<file path="config.mk">
export PLATFORM = ihp-sg13g2
export DESIGN_NAME = ask_tx_scheduler
export DESIGN_NICKNAME = d
export VERILOG_FILES = /design/src/rtl/ask_tx_scheduler.sv
export SDC_FILE = /design/constraint.sdc
export NUM_CORES = 1
export LEC_CHECK = 0
export BUFFER_PORTS_ARGS = -buffer_cell sg13g2_buf_2
export CAP_MARGIN = 20
export CORE_MARGIN = 22
export CORE_UTILIZATION = 55
export CTS_CLUSTER_DIAMETER = 50
export CTS_CLUSTER_SIZE = 8
export DETAILED_ROUTE_END_ITERATION = 10
export HOLD_SLACK_MARGIN = 0.15
export PLACE_DENSITY = 0.8
export SLEW_MARGIN = 20
export SYNTH_ARGS = -nofsm -noshare
export SYNTH_HDL_FRONTEND = slang
export SYNTH_SLANG_ARGS = --single-unit
</file>
<file path="constraint.sdc">
create_clock -name clk -period 1.8 [get_ports clk]
set_clock_uncertainty 0.2 [all_clocks]
set_input_delay 0.54 -clock clk [delete_from_list [all_inputs] [get_ports clk]]
set_output_delay 0.54 -clock clk [all_outputs]
set_load 0.02 [all_outputs]
</file>
<file path="src/rtl/ask_tx_scheduler.sv">
// Framed ASK transmit controller: preamble / payload / guard sequencing,
// 10-bit payload bit buffer sliced into 1..3-bit symbols, DDS and mixer gating.
module ask_tx_scheduler #(
    parameter int SYM_DIV       = 5000,
    parameter int PREAMBLE_SYMS = 8,
    parameter int GUARD_SYMS    = 4
) (
    input  logic       clk,
    input  logic       rst,
    input  logic [1:0] cfg_mode,
    input  logic       start,
    input  logic [7:0] s_data,
    input  logic       s_valid,
    input  logic       s_last,
    output logic       s_ready,
    output logic       busy,
    output logic [1:0] mixer_mode,
    output logic [2:0] sym_level,
    output logic       sym_strobe,
    output logic       dds_run,
    output logic       underrun,
    output logic       frame_done
);

    localparam int DIV_W   = $clog2(SYM_DIV);
    localparam int CNT_MAX = (PREAMBLE_SYMS > GUARD_SYMS) ? PREAMBLE_SYMS : GUARD_SYMS;
    localparam int CNT_W   = $clog2(CNT_MAX + 1);

    typedef enum logic [1:0] {ST_IDLE, ST_PREAMBLE, ST_PAYLOAD, ST_GUARD} state_t;

    state_t           state_q, state_d;
    logic [DIV_W-1:0] div_cnt_q, div_cnt_d;
    logic [CNT_W-1:0] sym_cnt_q, sym_cnt_d;
    logic [1:0]       mode_q, mode_d;
    logic [9:0]       buf_q, buf_d;
    logic [3:0]       buf_cnt_q, buf_cnt_d;
    logic             last_seen_q, last_seen_d;
    logic             busy_q, busy_d;
    logic             s_ready_q, s_ready_d;
    logic [1:0]       mixer_mode_q, mixer_mode_d;
    logic [2:0]       sym_level_q, sym_level_d;
    logic             sym_strobe_q, sym_strobe_d;
    logic             underrun_q, underrun_d;
    logic             frame_done_q, frame_done_d;

    logic       boundary, accept, pay_eval;
    logic [1:0] bps;
    logic [2:0] top_lvl;
    logic [3:0] pop_n, rem_cnt;
    logic [9:0] rem_buf;

    function automatic logic [2:0] max_of(input logic [1:0] m);
        return 3'((4'd1 << m) - 4'd1);
    endfunction

    // Mode code equals bits per symbol; bits below buf_cnt are always zero,
    // so the top bps bits are already the zero-padded tail on the last pop.
    assign bps     = mode_q;
    assign top_lvl = buf_q[9:7] >> (2'd3 - bps);

    always_comb begin
        state_d      = state_q;
        div_cnt_d    = div_cnt_q;
        sym_cnt_d    = sym_cnt_q;
        mode_d       = mode_q;
        buf_d        = buf_q;
        buf_cnt_d    = buf_cnt_q;
        last_seen_d  = last_seen_q;
        sym_level_d  = sym_level_q;
        sym_strobe_d = 1'b0;
        underrun_d   = 1'b0;
        frame_done_d = 1'b0;
        pay_eval     = 1'b0;
        pop_n        = 4'd0;
        rem_cnt      = 4'd0;
        rem_buf      = 10'd0;
        boundary     = (div_cnt_q == DIV_W'(SYM_DIV - 1));
        accept       = s_valid && s_ready_q;

        case (state_q)
            ST_IDLE: begin
                if (start && cfg_mode != 2'b00) begin
                    state_d      = ST_PREAMBLE;
                    mode_d       = cfg_mode;
                    buf_d        = 10'd0;
                    buf_cnt_d    = 4'd0;
                    last_seen_d  = 1'b0;
                    div_cnt_d    = '0;
                    sym_cnt_d    = '0;
                    sym_level_d  = max_of(cfg_mode);
                    sym_strobe_d = 1'b1;
                end
            end
            default: begin
                if (boundary) begin
                    div_cnt_d    = '0;
                    sym_strobe_d = 1'b1;
                    case (state_q)
                        ST_PREAMBLE: begin
                            if (sym_cnt_q == CNT_W'(PREAMBLE_SYMS - 1)) begin
                                pay_eval = 1'b1;
                            end else begin
                                sym_cnt_d   = sym_cnt_q + 1'b1;
                                sym_level_d = sym_cnt_q[0] ? max_of(mode_q) : 3'd0;
                            end
                        end
                        ST_PAYLOAD: pay_eval = 1'b1;
                        default: begin
                            sym_level_d = 3'd0;
                            if (sym_cnt_q == CNT_W'(GUARD_SYMS - 1)) begin
                                state_d      = ST_IDLE;
                                sym_cnt_d    = '0;
                                sym_strobe_d = 1'b0;
                                frame_done_d = 1'b1;
                            end else begin
                                sym_cnt_d = sym_cnt_q + 1'b1;
                            end
                        end
                    endcase
                end else begin
                    div_cnt_d = div_cnt_q + 1'b1;
                end
            end
        endcase

        if (pay_eval) begin
            state_d   = ST_PAYLOAD;
            sym_cnt_d = '0;
            if (buf_cnt_q >= {2'b00, bps}) begin
                sym_level_d = top_lvl;
                pop_n       = {2'b00, bps};
            end else if (last_seen_q && buf_cnt_q != 4'd0) begin
                sym_level_d = top_lvl;
                pop_n       = buf_cnt_q;
            end else if (last_seen_q) begin
                state_d     = ST_GUARD;
                sym_level_d = 3'd0;
            end else begin
                sym_level_d = 3'd0;
                underrun_d  = 1'b1;
            end
        end

        // Pop first, then append the accepted byte behind what remains.
        if (state_q != ST_IDLE) begin
            rem_buf = buf_q << pop_n;
            rem_cnt = buf_cnt_q - pop_n;
            if (accept) begin
                buf_d     = rem_buf | ({s_data, 2'b00} >> rem_cnt);
                buf_cnt_d = rem_cnt + 4'd8;
                if (s_last) last_seen_d = 1'b1;
            end else begin
                buf_d     = rem_buf;
                buf_cnt_d = rem_cnt;
            end
        end

        busy_d       = (state_d != ST_IDLE);
        mixer_mode_d = busy_d ? mode_d : 2'b00;
        s_ready_d    = (state_d == ST_PREAMBLE || state_d == ST_PAYLOAD) &&
                       (buf_cnt_d <= 4'd2) && !last_seen_d;
    end

    always_ff @(posedge clk) begin
        if (rst) begin
            state_q      <= ST_IDLE;
            div_cnt_q    <= '0;
            sym_cnt_q    <= '0;
            mode_q       <= 2'b00;
            buf_q        <= 10'd0;
            buf_cnt_q    <= 4'd0;
            last_seen_q  <= 1'b0;
            busy_q       <= 1'b0;
            s_ready_q    <= 1'b0;
            mixer_mode_q <= 2'b00;
            sym_level_q  <= 3'd0;
            sym_strobe_q <= 1'b0;
            underrun_q   <= 1'b0;
            frame_done_q <= 1'b0;
        end else begin
            state_q      <= state_d;
            div_cnt_q    <= div_cnt_d;
            sym_cnt_q    <= sym_cnt_d;
            mode_q       <= mode_d;
            buf_q        <= buf_d;
            buf_cnt_q    <= buf_cnt_d;
            last_seen_q  <= last_seen_d;
            busy_q       <= busy_d;
            s_ready_q    <= s_ready_d;
            mixer_mode_q <= mixer_mode_d;
            sym_level_q  <= sym_level_d;
            sym_strobe_q <= sym_strobe_d;
            underrun_q   <= underrun_d;
            frame_done_q <= frame_done_d;
        end
    end

    assign s_ready    = s_ready_q;
    assign busy       = busy_q;
    assign dds_run    = busy_q;
    assign mixer_mode = mixer_mode_q;
    assign sym_level  = sym_level_q;
    assign sym_strobe = sym_strobe_q;
    assign underrun   = underrun_q;
    assign frame_done = frame_done_q;

endmodule

</file>
After elaboration in Yosys (flattened, before gate mapping)
Cells that the tools add are included.
Widths: inputs -> output; s select.
{"block": "totals", "wordCells": 125, "regBits": 46, "out_inout_bits": 11, "input_bits": 15}
{"block": "classes", "n_reduce_logical": 24, "n_mux": 56, "bitwise": 4, "shifts": 5, "eq_ne": 13, "n_lt_le_gt_ge": 2, "addsub": 7}
{"op": "$mux 4", "count": 12}
{"op": "$mux 10", "count": 4}
{"op": "$mux 13", "count": 3}
{"op": "$mux 3", "count": 8}
{"op": "$mux 1", "count": 18}
{"op": "$mux 2", "count": 8}
{"op": "$add 13x1->13 const B", "count": 1}
{"op": "$eq 13x13->1 const B", "count": 1}
{"op": "$reduce_bool 2->1", "count": 6}
{"op": "$or 10x10->10", "count": 1}
{"op": "$shl 10x4->10", "count": 1}
{"op": "$shr 10x4->10", "count": 1}
{"op": "$pmux 4 s2", "count": 1}
{"op": "$reduce_and 4->1", "count": 2}
{"op": "$ne 3x2->1 const B", "count": 2}
{"op": "$pmux 3 s2", "count": 1}
{"op": "$reduce_or 2->1", "count": 3}
{"op": "$shl 1x2->3 const A", "count": 2}
{"op": "$sub 3x1->3 const B", "count": 2}
{"op": "$logic_and 1x1->1", "count": 5}
{"op": "$reduce_or 5->1", "count": 1}
{"op": "$add 4x1->4 const B", "count": 1}
{"op": "$add 4x4->4 const B", "count": 1}
{"op": "$eq 2x1->1 const B", "count": 2}
{"op": "21 further kinds", "count": 24}

Logic depth before layout (Yosys ltp)
{"block": "logic_depth", "word_depth": 13, "mapped_depth": 13, "mapped_depth_nobuf": 9}

Worst setup path before layout
Ideal clock, no wire load.
{"block": "synth_timing", "path_kind": "register -> register", "start": "register div_cnt_q[0]", "end": "register buf_q[3]", "path_stages_with_launch": 13, "setup_ns": 0.117, "path_slack_ns": -0.155, "n_path_buf": 3, "synth_period_minus_slack_ns": 1.955, "arrival_time_ns": 1.638, "required_ns": 1.483, "path_cell_list": "dfrbpq_1 > buf_8 > nand3_1 > nor4_2 > nand3_1 > buf_4 > nor3_2 > buf_8 > xnor2_1 > mux2_1 > o21ai_1 > mux2_1 > a21o_1"}
{"block": "synth_via", "elab_chain_cells": 9, "word_cells_on_any_way": 10, "cone_classes": "1 x add/sub; 1 x eq/ne; 2 x shift; 5 x mux; 1 x bitwise"}
{"item": "from (decl)", "line": "32", "rtl": "logic [DIV_W-1:0] div_cnt_q, div_cnt_d;"}
{"item": "from (signal assigned)", "line": "182", "rtl": "div_cnt_q <= div_cnt_d;"}
{"item": "$eq 13x13->1 (*)", "line": "77", "rtl": "boundary = (div_cnt_q == DIV_W'(SYM_DIV - 1));"}
{"item": "$mux 1 (*)", "line": "95", "rtl": "if (boundary) begin"}
{"item": "$mux 1 (*)", "line": "80", "rtl": "case (state_q)"}
{"item": "$mux 4 (*)", "line": "126", "rtl": "if (pay_eval) begin"}
{"item": "$sub 4x4->4", "line": "147", "rtl": "rem_cnt = buf_cnt_q - pop_n;"}
{"item": "$shr 10x4->10", "line": "149", "rtl": "buf_d = rem_buf | ({s_data, 2'b00} >> rem_cnt);"}
{"item": "$or 10x10->10", "line": "149"}
{"item": "$mux 10 (*)", "line": "148", "rtl": "if (accept) begin"}
{"item": "$mux 10 (*)", "line": "145", "rtl": "if (state_q != ST_IDLE) begin"}
{"item": "to (signal assigned)", "line": "185", "rtl": "buf_q <= buf_d;"}
{"item": "to (decl)", "line": "35", "rtl": "logic [9:0] buf_q, buf_d;"}
Mark *: on every way between the ends. The rest lies on a longest branch, timed or not.
A chain may end at the register's enable or synchronous reset.

Worst setup path after layout
{"block": "layout_timing", "start": "register div_cnt_q[2]", "end": "register buf_q[3]"}
The elaborated chain is that of the path after synthesis.

==> results.tsv <==
stage	metric	value	unit
worst_setup_path	critPathKind	flop to flop	
worst_setup_path	crit_path_cell_trace	nand3_1, nor4_2, nand3_1, nor3_2, xnor2_1, buf_2, mux2_1, o21ai_1, mux2_1, a21o_1	
synth	synthTopCellsByArea	dfrbpq_1 (38%), mux2_1 (6.1%), nor2_1 (5.9%)	
sta	layout_setup_ws	-0.230	ns
drt	dr.pass1.iters	4	
drt	via_count	3514	
global_routing	grt_pass1_vias	3309	
synth	synth.largest_area_cell	dfrbpq_1	
drt	drt_iter0_markers	331	
worst_setup_path	cp_top_family	simple AND/OR/NAND/NOR gates	
sta	setup_viol	12	
flow_run	drv_cap	0	
final_layout	drive_gt1_frac	0.140	
die	initial_core_util	0.563	
global_routing	antenna_found_initial	0	
synth	yosysTopAreaCellShare	0.378	
drt	drc_errors	0	
die	io_pins	26	
clock_network	cts.reportedPaths.clkPinSlew	0.05	ns
sta	min_period_over_period	1.13	
final_layout	fin_area	7410	um^2
worst_setup_path	worstPathRequired	1.72	ns
placement	io_buffer_count	25	
final_layout	fin_util	0.701	
global_routing	grt.overflow.total	0	
sta	min_period	2.03	ns
power	p_seq_frac	0.678	
worst_setup_path	cp_max_fo	4	
power	power_frac_clock	0.199	
synth	ys.flop_type	dfrbpq_1	
die	die_w	148	um
final_layout	diodes	0	
die	die_y	148	um
placement	post_dp_cell_area	7000	um^2
final_layout	area_growth	24.5	%
sta	timing.fmax	0.493	GHz
outcome	violations	negative setup slack	
final_layout	fin_cells	573	
outcome	status	complete, but fails checks	
clock_network	cts_tree	built	
worst_setup_path	start_kind	flop	
global_routing	track_usage	0.0787	
worst_setup_path	slowest_stage	nor3_2	
die	core	10600	um^2
synth	yosysSeqAreaShare	0.378	
sta	rsz0062_at_grt	yes	
placement	hpwl	9970	um
sta	tightest_slew	0.293	ns
drt	drtAntennaViolNets	0	
drt	wl	12800	um
worst_hold_path	holdPathStages	2	
worst_setup_path	critPathCaptureType	flop	
drt	wl_per_cell	22.3	um
synth	synth_area_per_cell	14.6	um^2
clock_network	clock_latency	0.23	ns
worst_setup_path	reg2regPathDepth	10	
clock_network	htreeDepth	3	
worst_setup_path	cp.arrival	1.95	ns
power	total_power	2.10	mW
worst_setup_path	crit_path_max_incr_delay	0.19	ns
clock_network	clockBufferDepth	2	
worst_setup_path	r2r_slack	-0.23	ns
synth	synth_seq_cells	46	
synth	synth_common_cells	nor2_1 (48), dfrbpq_1 (46), o21ai_1 (36), a21oi_1 (35), nand2_1 (35)	
die	die_area	21900	um^2
power	ir_worst_vdd	3.12	mV
power	swShare	0.189	
final_layout	final_nets	588	
sta	final-hold-violation-count	0	
power	combPwrFrac	0.123	
sta	drv_slew	0	
power	p_per_area	283	nW/um^2
global_routing	grt_pass1_wl	20000	um
power	intPower	1.70	mW
synth	synthMostInstantiatedCell	nor2_1	
clock_network	clock_sinks	46	
synth	yosys_warnings	1	
die	rows	27	
placement	gp_congestion	0.537	
synth	ys_types	33	
sta	drv_fanout	0	
worst_setup_path	critical_path_depth	10	
power	p_leak	236	nW
global_routing	grt_max_degree	9	
synth	syn_inst	409	
synth	syn-cell-area	5950	um^2
power	p_sw	0.397	mW
worst_setup_path	crit_buf_inv	1	
placement	post-place-cells	548	
worst_hold_path	hold_path.class	flop to flop	
clock_network	root_buffer	buf_4	
drt	routed_via_density	6.13	
die	nWellTaps	0	
sta	slew_headroom	0.883	
clock_network	cts_made_buffers	9	
placement	pre_cts_ws	-0.142	ns
==> sequential cells by signal, summed over array words and instances (netlist names), 2 cells and up <==
register / flops
mixer_mode: 2
buf_q: 10
sym_level: 3
div_cnt_q: 13
bps: 2
sym_cnt_q: 4
buf_cnt_q: 4
state_q: 2
==> final timing paths <==
check / from / end
max: div_cnt_q[2] / buf_q[3]
min reg2reg: buf_q[0] / buf_q[0]
max reg2reg: div_cnt_q[2] / buf_q[3]
min: buf_q[0] / buf_q[0]
==> metrics by stage <==
step	hold slack (ns)	setup TNS (ns)
after global placement	0.104	-0.502
after detailed placement	0.0998	-0.948
after global routing	0.178	-4.12
final	0.158	-1.82
after CTS	0.151	-0.660
after floorplan	0.0815	-0.622
==> layout by cell type (no fill, tap or decap), types with 5 or more instances in the layout <==
| cell | Yosys | routed |
|---|---|---|
| o21ai_1 | 36 | 36 |
| a22oi_1 | 9 | 9 |
| inv_1 | 14 | 16 |
| buf_1 | 22 | 90 |
| a21o_1 | 11 | 11 |
| a21oi_1 | 35 | 33 |
| dlygate4sd3_1 | 0 | 5 |
| nand2_1 | 35 | 33 |
| buf_2 | 9 | 43 |
| xnor2_1 | 6 | 6 |
| a221oi_1 | 9 | 9 |
| mux4_1 | 6 | 6 |
| nand4_1 | 7 | 7 |
| nor3_1 | 21 | 16 |
| buf_4 | 2 | 12 |
| nand2b_1 | 5 | 5 |
| dfrbpq_1 | 46 | 46 |
| mux2_1 | 20 | 20 |
| tiehi | 1 | 46 |
| nor2b_1 | 14 | 13 |
| nor3_2 | 3 | 8 |
| nor2_1 | 48 | 45 |
| and2_1 | 9 | 8 |
| nand3_1 | 17 | 17 |
==> timing repair <==
| item | CTS | global route |
|---|---|---|
| hold buffers | 5 | 0 |
| pin swaps | 6 | 12 |
| setup buffers | 3 | 8 |
| resized for setup | 14 | 13 |
| setup endpoints to repair | 11 | 22 |
| hold endpoints to repair | 5 | 0 |
==> logic make-up (layout without fill, tap and decap cells) <==
| family | Yosys count | after routing | share of synthesized area |
|---|---|---|---|
| compound gates | 101 | 101 | 0.172 |
| other cells | 1 | 46 | 0.00122 |
| buf+inv | 49 | 168 | 0.0661 |
| simple gates | 179 | 179 | 0.265 |
| mux | 26 | 26 | 0.0993 |
| xor+xnor | 7 | 7 | 0.0171 |
| flops | 46 | 46 | 0.378 |
==> metal layers <==
| metal | routed length, um | vias to the layer above | global-route usage |
|---|---|---|---|
| Metal1 | - | 1770 | - |
| Metal2 | 6570 | 1578 | 0.210 |
| Metal3 | 5240 | 166 | 0.114 |
| Metal4 | 937 | 0 | 0.00362 |
| Metal5 | 0 | - | 0 |
==> power groups by stage <==
stage                     clock (mW)  sequential [mW]  combinational [mW]
after floorplan                    0             1.44               0.143
after global placement             0             1.44               0.232
after detailed placement           0             1.44               0.237
after CTS                      0.431             1.42               0.247
after global routing           0.470             1.42               0.284
final                          0.418             1.42               0.258
==> tightest hold or removal path, delay by kind of cell, from the launching register on <==
kind            cells  cell delay, ns
flops               1            0.23
compound gates      1            0.04
simple gates        1            0.06
==> layout make-up <==
cell class	count	area [um^2]
Multi-Input combinational cell	313	3390
Fill cell	513	3170
Sequential cell	46	2250
Timing Repair Buffer	143	1220
Tie cell	46	334
Clock buffer	9	131
Inverter	14	76.2
Clock inverter	2	10.9
Note: power is estimated with default switching activity, not from simulation.
